$ cat src/rtl/mc_ctrl_pkg.sv
// rtl/mc_ctrl_pkg.sv - opcode and state codes, control-word layout for the multicycle MIPS control unit.
package mc_ctrl_pkg;

  localparam logic [5:0] OP_LW    = 6'b100011;
  localparam logic [5:0] OP_SW    = 6'b101011;
  localparam logic [5:0] OP_RTYPE = 6'b000000;
  localparam logic [5:0] OP_BEQ   = 6'b000100;
  localparam logic [5:0] OP_J     = 6'b000010;
  localparam logic [5:0] OP_ADDI  = 6'b001000;

  typedef enum logic [3:0] {
    S_FETCH  = 4'd0,
    S_DECODE = 4'd1,
    S_MEMADR = 4'd2,
    S_MEMRD  = 4'd3,
    S_MEMWB  = 4'd4,
    S_MEMWR  = 4'd5,
    S_EXEC   = 4'd6,
    S_ALUWB  = 4'd7,
    S_BRANCH = 4'd8,
    S_JUMP   = 4'd9,
    S_ADDIEX = 4'd10,
    S_ADDIWB = 4'd11
  } state_e;

  localparam int CTRL_W = 16;

  typedef struct packed {
    logic       pc_write;
    logic       pc_write_cond;
    logic       iord;
    logic       mem_read;
    logic       mem_write;
    logic       ir_write;
    logic       mem_to_reg;
    logic       reg_dst;
    logic       reg_write;
    logic       alu_src_a;
    logic [1:0] alu_src_b;
    logic [1:0] alu_op;
    logic [1:0] pc_source;
  } ctrl_t;

  // States whose exit into FETCH completes an instruction.
  function automatic logic is_retire_state(input state_e s);
    case (s)
      S_MEMWB, S_MEMWR, S_ALUWB, S_BRANCH, S_JUMP: is_retire_state = 1'b1;
`ifdef MC_CTRL_ADDI_EN
      S_ADDIWB: is_retire_state = 1'b1;
`endif
      default: is_retire_state = 1'b0;
    endcase
  endfunction

endpackage

$ cat src/rtl/mc_ctrl_decode.sv
// rtl/mc_ctrl_decode.sv - combinational state-to-control-word decode (MC_CTRL_ADDI_EN adds the ADDI states).
module mc_ctrl_decode
  import mc_ctrl_pkg::*;
(
  input  logic [3:0]        state,
  input  logic              mem_ready,
  output logic [CTRL_W-1:0] ctrl
);

  ctrl_t c;

  always_comb begin
    c = '0;
    case (state)
      S_FETCH: begin
        c.mem_read  = 1'b1;
        c.alu_src_b = 2'b01;
        c.ir_write  = mem_ready;
        c.pc_write  = mem_ready;
      end
      S_DECODE: c.alu_src_b = 2'b11;
      S_MEMADR: begin
        c.alu_src_a = 1'b1;
        c.alu_src_b = 2'b10;
      end
      S_MEMRD: begin
        c.iord     = 1'b1;
        c.mem_read = 1'b1;
      end
      S_MEMWB: begin
        c.mem_to_reg = 1'b1;
        c.reg_write  = 1'b1;
      end
      S_MEMWR: begin
        c.iord      = 1'b1;
        c.mem_write = 1'b1;
      end
      S_EXEC: begin
        c.alu_src_a = 1'b1;
        c.alu_op    = 2'b10;
      end
      S_ALUWB: begin
        c.reg_dst   = 1'b1;
        c.reg_write = 1'b1;
      end
      S_BRANCH: begin
        c.alu_src_a     = 1'b1;
        c.alu_op        = 2'b01;
        c.pc_write_cond = 1'b1;
        c.pc_source     = 2'b01;
      end
      S_JUMP: begin
        c.pc_write  = 1'b1;
        c.pc_source = 2'b10;
      end
`ifdef MC_CTRL_ADDI_EN
      S_ADDIEX: begin
        c.alu_src_a = 1'b1;
        c.alu_src_b = 2'b10;
      end
      S_ADDIWB: c.reg_write = 1'b1;
`endif
      default: c = '0;
    endcase
    ctrl = c;
  end

endmodule

$ cat src/rtl/mc_ctrl_fsm.sv
// rtl/mc_ctrl_fsm.sv - multicycle MIPS control FSM with wait handshake, illegal-op pulse and retire counter (MC_CTRL_ADDI_EN enables ADDI).
module mc_ctrl_fsm
  import mc_ctrl_pkg::*;
#(
  parameter int OP_W    = 6,
  parameter int STATE_W = 4,
  parameter int CNT_W   = 16
) (
  input  logic               clk,
  input  logic               reset,
  input  logic [OP_W-1:0]    op,
  input  logic               mem_ready,
  output logic               pc_write,
  output logic               pc_write_cond,
  output logic               iord,
  output logic               mem_read,
  output logic               mem_write,
  output logic               ir_write,
  output logic               mem_to_reg,
  output logic               reg_dst,
  output logic               reg_write,
  output logic               alu_src_a,
  output logic [1:0]         alu_src_b,
  output logic [1:0]         alu_op,
  output logic [1:0]         pc_source,
  output logic               illegal_op,
  output logic [STATE_W-1:0] state,
  output logic [CNT_W-1:0]   retired
);

  state_e           state_q, state_d;
  logic [CNT_W-1:0] retired_q, retired_d;
  logic             illegal_d;
  logic [CTRL_W-1:0] ctrl_raw;
  ctrl_t            ctrl;

  logic is_lw, is_sw, is_rtype, is_beq, is_j, is_addi;

  assign is_lw    = (op == OP_W'(OP_LW));
  assign is_sw    = (op == OP_W'(OP_SW));
  assign is_rtype = (op == OP_W'(OP_RTYPE));
  assign is_beq   = (op == OP_W'(OP_BEQ));
  assign is_j     = (op == OP_W'(OP_J));
  assign is_addi  = (op == OP_W'(OP_ADDI));

  always_comb begin
    state_d   = state_q;
    retired_d = retired_q;
    illegal_d = 1'b0;
    case (state_q)
      S_FETCH: if (mem_ready) state_d = S_DECODE;
      S_DECODE: begin
        if (is_lw || is_sw)  state_d = S_MEMADR;
        else if (is_rtype)   state_d = S_EXEC;
        else if (is_beq)     state_d = S_BRANCH;
        else if (is_j)       state_d = S_JUMP;
`ifdef MC_CTRL_ADDI_EN
        else if (is_addi)    state_d = S_ADDIEX;
`endif
        else begin
          state_d   = S_FETCH;
          illegal_d = 1'b1;
        end
      end
      S_MEMADR: begin
        if (is_lw)      state_d = S_MEMRD;
        else if (is_sw) state_d = S_MEMWR;
        else            state_d = S_FETCH;
      end
      S_MEMRD: if (mem_ready) state_d = S_MEMWB;
      S_MEMWR: if (mem_ready) state_d = S_FETCH;
      S_EXEC:  state_d = S_ALUWB;
`ifdef MC_CTRL_ADDI_EN
      S_ADDIEX: state_d = S_ADDIWB;
`endif
      default: state_d = S_FETCH;
    endcase
    if (state_d == S_FETCH && is_retire_state(state_q))
      retired_d = retired_q + CNT_W'(1);
  end

  always_ff @(posedge clk or posedge reset) begin
    if (reset) begin
      state_q   <= S_FETCH;
      retired_q <= '0;
    end else begin
      state_q   <= state_d;
      retired_q <= retired_d;
    end
  end

  mc_ctrl_decode u_decode (
    .state     (state_q),
    .mem_ready (mem_ready),
    .ctrl      (ctrl_raw)
  );

  assign ctrl          = ctrl_t'(ctrl_raw);
  assign pc_write      = ctrl.pc_write;
  assign pc_write_cond = ctrl.pc_write_cond;
  assign iord          = ctrl.iord;
  assign mem_read      = ctrl.mem_read;
  assign mem_write     = ctrl.mem_write;
  assign ir_write      = ctrl.ir_write;
  assign mem_to_reg    = ctrl.mem_to_reg;
  assign reg_dst       = ctrl.reg_dst;
  assign reg_write     = ctrl.reg_write;
  assign alu_src_a     = ctrl.alu_src_a;
  assign alu_src_b     = ctrl.alu_src_b;
  assign alu_op        = ctrl.alu_op;
  assign pc_source     = ctrl.pc_source;
  assign illegal_op    = illegal_d;
  assign state         = STATE_W'(state_q);
  assign retired       = retired_q;

endmodule
$ cat config.mk
export PLATFORM = ihp-sg13g2
export DESIGN_NAME = mc_ctrl_fsm
export DESIGN_NICKNAME = d
export VERILOG_FILES = /design/src/rtl/mc_ctrl_pkg.sv /design/src/rtl/mc_ctrl_decode.sv /design/src/rtl/mc_ctrl_fsm.sv
export SDC_FILE = /design/constraint.sdc
export NUM_CORES = 1
export LEC_CHECK = 0
export ABC_AREA = 1
export BUFFER_PORTS_ARGS = -buffer_cell sg13g2_buf_2
export CAP_MARGIN = 0
export CORE_MARGIN = 20
export CORE_UTILIZATION = 40
export DETAILED_ROUTE_END_ITERATION = 12
export GPL_TIMING_DRIVEN = 0
export MAX_ROUTING_LAYER = Metal4
export PLACE_DENSITY = 0.64
export SLEW_MARGIN = 20
export SYNTH_ARGS = -nofsm -noshare
export SYNTH_HDL_FRONTEND = slang
export SYNTH_HIERARCHICAL = 1
export SYNTH_SLANG_ARGS = --single-unit
$ cat constraint.sdc
create_clock -name clk -period 3.8 [get_ports clk]
set_clock_uncertainty 0.1 [all_clocks]
set_input_delay 0.76 -clock clk [delete_from_list [all_inputs] [get_ports clk]]
set_output_delay 0.76 -clock clk [all_outputs]
set_load 0.01 [all_outputs]
==> results.rst, run 1 <==
.. list-table::
   :header-rows: 1

   * - Metric
     - Value
   * - Outcome
     - complete, no violations
   * - Width of the chip
     - 114.1 um
   * - Number of instances in the synthesized netlist
     - 158
   * - Total standard cell area after synthesis
     - 0.002197 mm^2
   * - Category of the worst setup path launch point
     - primary input
   * - Portion of the post-synthesis area used by sequential elements
     - 44.59%
   * - Yosys top cell area share
     - 44.59%
   * - Number of buffers created by CTS
     - 5
   * - Final Cell Area
     - 0.002722 mm^2
   * - Top cell types by occurrence after synthesis
     - sg13g2_nor2_1 (25), sg13g2_inv_1 (22), sg13g2_dfrbpq_1 (20)
   * - Max transition margin
     - 89.61%
   * - Count of state elements after synthesis
     - 20
   * - Worst-path fanout max
     - 3
   * - Top-level I/O count
     - 46
   * - First-pass GRT wire length
     - 7.365 mm
   * - Net Count, Synth
     - 167
   * - Number of H-tree branching levels
     - 2
   * - Setup repair after global routing missed its margin
     - no
   * - Detailed placer's ending HPWL
     - 3.855 mm
   * - Max clock buf depth
     - 2
   * - Residual overflow from global routing
     - 0
   * - Number of warnings reported in the yosys synthesis log
     - 4
   * - Taps Inserted
     - 0
   * - Post-cts gate resize count
     - 0
   * - Clock input transition at the sequential cells of the worst setup and hold paths
     - 0.04 ns
   * - Commonest register cell after synthesis
     - sg13g2_dfrbpq_1
   * - Total routing usage reported by global routing
     - 7.199%
   * - Synth top area cells
     - sg13g2_dfrbpq_1 (45%), sg13g2_nor2_1 (8.3%), sg13g2_nand2_1 (5.9%)
   * - CP Class
     - primary input to output pin
   * - Aggregate routed wire length
     - 4.681 mm
   * - Number of nets with antenna violations after routing
     - 0
   * - Via count normalized by instance count
     - 5.318
   * - Area enclosed by the die boundary
     - 0.01302 mm^2
   * - Post-CTS repair timing setup buffer count
     - 0
   * - Starting Density
     - 43.69%
   * - Diodes inserted
     - 0
   * - Total of buffers placed on input and output ports
     - 45
   * - Hold Violations, Final
     - 0
   * - Cell area after placement
     - 0.002649 mm^2
   * - Final worst-path cycle share
     - 58.49%
   * - Pwr Density
     - 170.3 mW/mm^2
   * - Minimum period implied by the final worst setup slack
     - 2.223 ns
   * - CTS sink count
     - 20
   * - Final estimated routing congestion in global placement
     - 0.6444
   * - CP Data Required Time
     - 2.94 ns
   * - Number of nets at the end of the flow
     - 225
   * - Min Hold Slack
     - 0.1995 ns
   * - Via total after detailed routing
     - 1138
   * - Cell row count
     - 18
   * - Post-placement setup slack
     - 1.555 ns
   * - Type of element capturing the critical path
     - output pin
   * - DR pass1 iterations
     - 4
   * - Number of hold buffers added after cts
     - 0
   * - Data arrival at the endpoint of the critical path
     - 1.36 ns
   * - Min setup slack post-route
     - 1.577 ns
   * - Setup TNS
     - 0 ns
   * - Max Fclk
     - 449.9 MHz
   * - Pleak
     - 155.1 nW
   * - Pins over their fanout limit
     - 0
   * - Ratio of cells with drive above 1 in the final layout
     - 29.91%
   * - Most common cell in the synthesized netlist
     - sg13g2_nor2_1
   * - Post-layout instance count excluding filler cells
     - 214
   * - Initial antenna violation count
     - 0
   * - Wire length per cell after detailed routing
     - 21.87 um
   * - Final Max Tran Viols
     - 0
   * - Vias in the first global route
     - 1121
   * - Detailed Route Iter0 Violations
     - 46
   * - Total of endpoints with negative setup slack in the final report
     - 0
   * - Vertical extent of the die
     - 114.1 um
   * - Placed cell count
     - 209
   * - TritonCTS clock tree
     - done
   * - Type of the tightest min-delay check
     - flip-flop to flip-flop
   * - Clock Latency Late Sink
     - 0.18 ns
   * - Post-route DRC
     - 0
   * - Area growth from synthesis to layout
     - 23.86%
   * - Number of max-cap violations
     - 0
   * - Pin count of the biggest net entering global routing
     - 9
   * - Worst IR Drop VDD
     - 1.113 mV
   * - Syn_area_per_cell
     - 13.91 um^2
   * - Transition time at the pin with the least slew margin
     - 0.2606 ns
   * - Root Buffer
     - sg13g2_buf_4
   * - Total core area
     - 0.005030 mm^2
   * - Count of cell types in the netlist
     - 24
   * - Cell taking the most area after synthesis
     - sg13g2_dfrbpq_1
area by class of cell:
type / count / area, um^2
timing repair buffer: 51 / 451.8
buffer: 3 / 29.03
multi-input combinational: 110 / 1043
fill: 304 / 2308
inverter: 25 / 145.2
clock buffer: 5 / 72.58
sequential: 20 / 979.8
report_power, final:
part / internal, W / total, W / switching [W]
Clock: 0.0000483 / 0.0000920 / 0.0000436
Combinational: 0.0000271 / 0.0000570 / 0.0000298
Sequential: 0.000301 / 0.000315 / 0.0000135
Total: 0.000376 / 0.000464 / 0.0000870
cell usage in the layout (no fill, tap or decap), drive strengths merged:
cell	Yosys	layout
nor3	10	10
nand3	13	13
nor2b	6	6
o21ai	8	8
nand4	2	2
and2	3	3
nand3b	1	1
dfrbpq	20	20
a21oi	3	3
nand2	20	20
buf	3	59
nor2	28	28
xnor2	8	8
nor4	1	1
xor2	4	4
inv	25	25
nand2b	2	2
a21o	1	1
path summary, 6_finish.rpt:
check | start | to | slack [ns] | cells after the start
worst max-delay path | op[2] | illegal_op | 1.58 | 8
worst min-delay path | retired[7] | retired[7] | 0.20 | 1
worst max register to register | state[1] | retired[7] | 2.02 | 10
worst min register to register | retired[7] | retired[7] | 0.20 | 1
max in group asynchronous | reset | retired[8] | 2.43 | 4
min in group asynchronous | reset | retired[4] | 0.88 | 3
kinds of logic (layout without fill, tap and decap cells):
family / Yosys count / after routing / synth area share [%]
AO/OA/AOI/OAI: 12 / 12 / 5.120
XOR/XNOR: 12 / 12 / 7.927
buffers and inverters: 28 / 84 / 7.927
flip-flops: 20 / 20 / 44.59
AND/OR/NAND/NOR: 86 / 86 / 34.43
sequential cells by signal, summed over array words and instances, names as in the netlist:
name,count
retired,16
state,4
per-stage QoR:
step                total power (W)  util, %
global placement          0.0003722    51.80
detailed placement        0.0003757    52.67
floorplan                 0.0003449        -
global route              0.0004821    54.11
finish                    0.0004636    54.11
CTS                       0.0004683    54.11
routing by layer:
layer   track usage, %  vias up  wire [um]
Metal5               -        -          0
Metal4          0.1127        0         69
Metal3           6.871       16       1713
Metal2           14.72      498       2898
Metal1               -      624          -
critical path, cell delays in order:
cell and delay, ns:
sg13g2_buf_2 0.06, sg13g2_inv_1 0.06, sg13g2_nand3_1 0.09, sg13g2_nor2b_1 0.12, sg13g2_inv_1 0.05, sg13g2_o21ai_1 0.06, sg13g2_nor3_1 0.07, sg13g2_buf_2 0.09
(Power assumes the default switching activity.)
==> run 2, diff against run 1 <==
- ABC_AREA: 1 -> 0
- PLACE_DENSITY: 0.64 -> 0.66
- clock period: 3.8 -> 1.95 ns (I/O delays scaled with it)
==> results.rst, run 2 <==
.. list-table::
   :header-rows: 1

   * - Metric
     - Value
   * - Detailed Route Iter0 Violations
     - 44
   * - Total standard cell area after synthesis
     - 0.002283 mm^2
   * - Area enclosed by the die boundary
     - 0.01335 mm^2
   * - Total routing usage reported by global routing
     - 7.471%
   * - Worst-path fanout max
     - 8
   * - Reg-to-reg setup timing slack
     - 0.22 ns
   * - Number of max-cap violations
     - 0
   * - Final worst-path cycle share
     - 88.73%
   * - Setup TNS
     - 0 ns
   * - Total core area
     - 0.005412 mm^2
   * - CP Class
     - flip-flop to flip-flop
   * - Setup repair after global routing missed its margin
     - no
   * - First-pass GRT wire length
     - 8.143 mm
   * - Number of nets at the end of the flow
     - 218
   * - Commonest register cell after synthesis
     - sg13g2_dfrbpq_1
   * - Detailed placer's ending HPWL
     - 4.141 mm
   * - Category of the worst setup path launch point
     - flip-flop
   * - Count of cell types in the netlist
     - 34
   * - Residual overflow from global routing
     - 0
   * - Final Max Tran Viols
     - 0
   * - Number of warnings reported in the yosys synthesis log
     - 4
   * - Main combinational cell family by area after synthesis
     - simple AND/OR/NAND/NOR gates
   * - Via total after detailed routing
     - 1249
   * - Simple-gate portion of the synthesized area
     - 33.31%
   * - Number of instances in the synthesized netlist
     - 144
   * - Master of the slowest instance on the critical path
     - sg13g2_dfrbpq_1
   * - Number of H-tree branching levels
     - 2
   * - Clock network power share
     - 18.3%
   * - Yosys top cell area share
     - 42.93%
   * - Minimum period implied by the final worst setup slack
     - 1.730 ns
   * - Flip-flop count of the largest register, all copies and words added
     - 16
   * - Layout Utilization
     - 52.83%
   * - Worst hold path startpoint
     - retired[15]
   * - Type of element capturing the critical path
     - flip-flop
   * - Pins over their fanout limit
     - 0
   * - Diodes inserted
     - 0
   * - Vertical extent of the die
     - 115.5 um
   * - Critical path, cell by cell
     - buf_1 > buf_2 > nor2b_1 > a22oi_1 > a21o_1 > buf_2 > buf_8 > buf_1 > nand4_1 > xnor2_1
   * - Most common cell in the synthesized netlist
     - sg13g2_dfrbpq_1
   * - Number of buffers created by CTS
     - 5
   * - Part of the power in registers
     - 63.0%
   * - Cell row count
     - 19
   * - Pleak
     - 173.4 nW
   * - R2R Path Start
     - state[1]
   * - Max clock buf depth
     - 2
   * - Syn_area_per_cell
     - 15.85 um^2
   * - Top-level I/O count
     - 46
   * - Max transition margin
     - 86.56%
   * - Max Fclk
     - 578.0 MHz
   * - Buffer and inverter count on the worst path
     - 5
   * - Data arrival at the endpoint of the critical path
     - 1.70 ns
   * - Root Buffer
     - sg13g2_buf_4
   * - Hold Path Sink
     - retired[15]
   * - Total of endpoints with negative setup slack in the final report
     - 0
   * - Xor and xnor fraction of the mapped netlist area
     - 11.45%
   * - Final estimated routing congestion in global placement
     - 0.7078
   * - Type of the tightest min-delay check
     - flip-flop to flip-flop
   * - Vias in the first global route
     - 1247
   * - Area growth from synthesis to layout
     - 25.28%
   * - Number of nets with antenna violations after routing
     - 0
   * - Wire length per cell after detailed routing
     - 24.56 um
   * - Internal portion of total power
     - 0.0007810 W
   * - Worst path max stage delay
     - 0.19 ns
   * - DR pass1 iterations
     - 4
   * - Worst IR Drop VDD
     - 6.196 mV
   * - Initial antenna violation count
     - 0
   * - Pwr Density
     - 345.6 mW/mm^2
   * - Starting Density
     - 42.17%
   * - Aggregate routed wire length
     - 5.084 mm
   * - Fraction of synthesized area in multiplexers
     - 0.7950%
   * - Sw Share
     - 20.94%
   * - Hold Violations, Final
     - 0
   * - Clock input transition at the sequential cells of the worst setup and hold paths
     - 0.04 ns
   * - Count of state elements after synthesis
     - 20
   * - CTS sink count
     - 20
   * - Via count normalized by instance count
     - 6.034
   * - Number of filler instances in the final layout
     - 318
   * - Portion of the post-synthesis area used by sequential elements
     - 42.93%
   * - Ratio of cells with drive above 1 in the final layout
     - 29.47%
   * - Taps Inserted
     - 0
   * - Net Count, Synth
     - 153
   * - Width of the chip
     - 115.5 um
   * - Switching power of the nets
     - 0.0002069 W
   * - Crit-path leading delay family
     - buffers and inverters
   * - Reg-to-Reg End
     - retired[7]
   * - Total of buffers placed on input and output ports
     - 45
   * - Clock Latency Late Sink
     - 0.19 ns
   * - Depth of the worst register-to-register path
     - 10
   * - Top cell types by occurrence after synthesis
     - sg13g2_dfrbpq_1 (20), sg13g2_xnor2_1 (17), sg13g2_nand4_1 (12), sg13g2_nor2_1 (12), sg13g2_nor3_1 (10)
   * - Post-route DRC
     - 0
   * - Combinational share of power
     - 18.7%
   * - Commonest cells after routing, fill and taps aside
     - sg13g2_buf_2 (47), sg13g2_dfrbpq_1 (20), sg13g2_xnor2_1 (17)
   * - TritonCTS clock tree
     - done
   * - Synth top area cells
     - sg13g2_dfrbpq_1 (43%), sg13g2_xnor2_1 (11%), sg13g2_nand4_1 (5.7%)
   * - CP Data Required Time
     - 1.92 ns
   * - Pin count of the biggest net entering global routing
     - 9
   * - Post-CTS repair timing setup buffer count
     - 0
   * - Cell taking the most area after synthesis
     - sg13g2_dfrbpq_1
   * - Compound-cell area share of the yosys netlist
     - 6.434%
   * - Transition time at the pin with the least slew margin
     - 0.3371 ns
   * - Most frequent standard cell in the layout excluding fill and tap cells
     - sg13g2_buf_2
   * - Worst hold path cell count
     - 1
   * - Outcome
     - complete, no violations
[run 2: metal layers]
layer	vias up	wire, um	share of wire, %	track usage, %
Metal5	-	0	0	-
Metal4	0	73	1.4	0
Metal3	24	2248	44	7.743
Metal2	574	2763	54	14.58
Metal1	651	-	-	-
[run 2: cells by family after synthesis]
kind of cell | count (synthesis)
and+or+nand+nor | 78
DFF | 20
xor gates and xnor gates | 18
AOI/OAI and AO/OA | 14
buffers and inverters | 13
muxes | 1
[run 2: per-stage QoR]
stage	total power [W]	worst slack, ns	std cells	instance area, um^2	hold slack, ns
after detailed placement	0.0008143	0.1690	202	2785	0.1721
after floorplan	0.0007271	0.6176	144	2283	0.1854
after global placement	0.0008006	0.4818	189	2691	0.1721
after CTS	0.0009959	0.1564	207	2858	0.1826
final	0.0009881	0.2198	207	2859	0.1798
after global routing	0.001032	0.06666	207	2859	0.2014
[run 2: layout make-up]
type / count / area (um^2) / share of cell area [%]
Inverter: 7 / 39.92 / 1.396
Buffer: 6 / 76.20 / 2.665
Clock buffer: 5 / 72.58 / 2.538
Timing Repair Buffer: 58 / 504.4 / 17.64
Multi-Input combinational cell: 111 / 1187 / 41.50
Sequential cell: 20 / 979.8 / 34.26
[run 2: worst max-delay path by stage]
stage,start,end,slack (ns),cells past startpoint
after detailed placement,state[1],retired[7],0.17,10
after floorplan,state[0],illegal_op,0.62,4
after CTS,state[1],retired[7],0.16,10
after global routing,state[1],retired[7],0.07,10
after global placement,op[2],retired[7],0.48,8
final,state[1],retired[7],0.22,10
[run 2: power by group through the flow]
stage,combinational [W],sequential [W],clock (W)
6_report,0.000185,0.000623,0.000180
2_1_floorplan,0.0000850,0.000642,0
4_1_cts,0.000187,0.000622,0.000187
3_3_place_gp,0.000159,0.000642,0
3_5_place_dp,0.000186,0.000628,0
5_1_grt,0.000203,0.000625,0.000204
[run 2: repair_timing]
item / in CTS / in global routing
resized for setup: 0 / 1
hold buffers: 0 / 0
endpoints found under the setup margin: 0 / 1
==> run 3, diff against run 2 <==
- CTS_CLUSTER_SIZE: default -> 5
- RECOVER_POWER: default -> 100
==> results.rst, run 3 (synthesis results as in run 2) <==
.. list-table::
   :header-rows: 1

   * - Metric
     - Value
   * - Max clock buf depth
     - 2
   * - Category of the worst setup path launch point
     - flip-flop
   * - Layout Utilization
     - 51.29%
   * - Cell row count
     - 19
   * - Reg-to-Reg End
     - retired[7]
   * - Number of nets at the end of the flow
     - 218
   * - Total core area
     - 0.005412 mm^2
   * - Depth of the worst register-to-register path
     - 10
   * - Final worst-path cycle share
     - 89.29%
   * - Type of the tightest min-delay check
     - flip-flop to flip-flop
   * - Width of the chip
     - 115.5 um
   * - Number of max-cap violations
     - 0
   * - Reg-to-reg setup timing slack
     - 0.21 ns
   * - Total of buffers placed on input and output ports
     - 45
   * - Number of buffers created by CTS
     - 5
   * - Commonest cells after routing, fill and taps aside
     - sg13g2_buf_1 (51), sg13g2_dfrbpq_1 (20), sg13g2_xnor2_1 (17)
   * - Via count normalized by instance count
     - 6.135
   * - Area growth from synthesis to layout
     - 21.62%
   * - Vias in the first global route
     - 1247
   * - First-pass GRT wire length
     - 8.143 mm
   * - Flip-flop count of the largest register, all copies and words added
     - 16
   * - Pin count of the biggest net entering global routing
     - 9
   * - Hold Path Sink
     - retired[15]
   * - Post-route DRC
     - 0
   * - Residual overflow from global routing
     - 0
   * - Placed cell count
     - 202
   * - Max Fclk
     - 574.3 MHz
   * - Total routing usage reported by global routing
     - 7.471%
   * - Root Buffer
     - sg13g2_buf_4
   * - R2R Path Start
     - state[1]
   * - Pwr Density
     - 350.5 mW/mm^2
   * - Final Max Tran Viols
     - 0
   * - Max transition margin
     - 86.78%
   * - Hold Violations, Final
     - 0
   * - Worst IR Drop VDD
     - 6.016 mV
   * - Final estimated routing congestion in global placement
     - 0.7078
   * - Metal2 WL
     - 2.709 mm
   * - Number of nets with antenna violations after routing
     - 0
   * - Post-CTS repair timing setup buffer count
     - 0
   * - DR pass1 iterations
     - 4
   * - Ratio of cells with drive above 1 in the final layout
     - 11.11%
   * - CTS sink count
     - 20
   * - TritonCTS clock tree
     - done
   * - Min Hold Slack
     - 0.1783 ns
   * - Wire length per cell after detailed routing
     - 24.46 um
   * - Total of endpoints with negative setup slack in the final report
     - 0
   * - Initial antenna violation count
     - 0
   * - Vertical extent of the die
     - 115.5 um
   * - CP Class
     - flip-flop to flip-flop
   * - Starting Density
     - 42.17%
   * - Clock Latency Late Sink
     - 0.19 ns
   * - Routed wire length on Metal4
     - 122 um
   * - Detailed placer's ending HPWL
     - 4.141 mm
   * - Detailed Route Iter0 Violations
     - 55
   * - Type of element capturing the critical path
     - flip-flop
   * - Wire length on Metal3
     - 2.233 mm
   * - Worst hold path cell count
     - 1
   * - Diodes inserted
     - 0
   * - Post-layout instance count excluding filler cells
     - 207
   * - Setup TNS
     - 0 ns
   * - Pins over their fanout limit
     - 0
   * - Aggregate routed wire length
     - 5.064 mm
   * - CP Data Required Time
     - 1.92 ns
   * - Worst-path fanout max
     - 8
   * - Via total after detailed routing
     - 1270
   * - Number of H-tree branching levels
     - 2
   * - Outcome
     - complete, no violations
   * - Transition time at the pin with the least slew margin
     - 0.3314 ns
   * - Area enclosed by the die boundary
     - 0.01335 mm^2
   * - Top-level I/O count
     - 46
   * - Minimum period implied by the final worst setup slack
     - 1.741 ns
   * - Pleak
     - 171.8 nW
   * - Clock input transition at the sequential cells of the worst setup and hold paths
     - 0.04 ns
   * - Worst hold path startpoint
     - retired[15]
   * - Data arrival at the endpoint of the critical path
     - 1.71 ns
   * - Most frequent standard cell in the layout excluding fill and tap cells
     - sg13g2_buf_1
   * - Setup repair after global routing missed its margin
     - no
   * - Taps Inserted
     - 0
-- run 3: layout make-up --
class / instances / area (um^2)
Buffer: 6 / 59.88
Fill cell: 345 / 2636
Multi-Input combinational cell: 111 / 1187
Clock buffer: 5 / 72.58
Timing Repair Buffer: 58 / 439.1
Sequential cell: 20 / 979.8
Inverter: 7 / 38.10
-- run 3: report_power, final --
part           internal, W  switching, W  total [W]
Combinational    0.0000736     0.0000966   0.000170
Clock            0.0000941     0.0000863   0.000181
Sequential        0.000600     0.0000226   0.000622
Total             0.000767      0.000206   0.000973
-- run 3: stage by stage --
step	cell area (um^2)	setup slack [ns]	power, W
global route	2776	0.05107	0.001019
CTS	2858	0.1564	0.0009959
finish	2776	0.2089	0.0009729
detailed placement	2785	0.1690	0.0008143
global placement	2691	0.4818	0.0008006
floorplan	2283	0.6176	0.0007271
-- run 3: metal layers --
| layer | share of wire (%) | GRT usage [%] |
|---|---|---|
| Metal2 | 53 | 14.58 |
| Metal3 | 44 | 7.743 |
| Metal4 | 2.4 | 0 |
| Metal5 | 0 | - |
-- run 3: what timing repair did --
action | in CTS | in global routing
hold buffers | 0 | 0
endpoints found under the setup margin | 0 | 1
gates resized for setup | 0 | 1
-- run 3: worst max-delay path, stage by stage (launching register included) --
cell and delay, ns:
sg13g2_dfrbpq_1 0.18, sg13g2_buf_1 0.16, sg13g2_buf_2 0.17, sg13g2_nor2b_1 0.09, sg13g2_a22oi_1 0.09, sg13g2_a21o_1 0.12, sg13g2_buf_2 0.12, sg13g2_buf_1 0.12
sg13g2_buf_1 0.19, sg13g2_nand4_1 0.17, sg13g2_xnor2_1 0.12
-- run 3: how the worst max path moves through the flow --
stage / startpoint / end / slack (ns) / cells after the start
3_3_place_gp: op[2] / retired[7] / 0.48 / 8
3_5_place_dp: state[1] / retired[7] / 0.17 / 10
2_1_floorplan: state[0] / illegal_op / 0.62 / 4
6_report: state[1] / retired[7] / 0.21 / 10
5_1_grt: state[1] / retired[7] / 0.05 / 10
4_1_cts: state[1] / retired[7] / 0.16 / 10
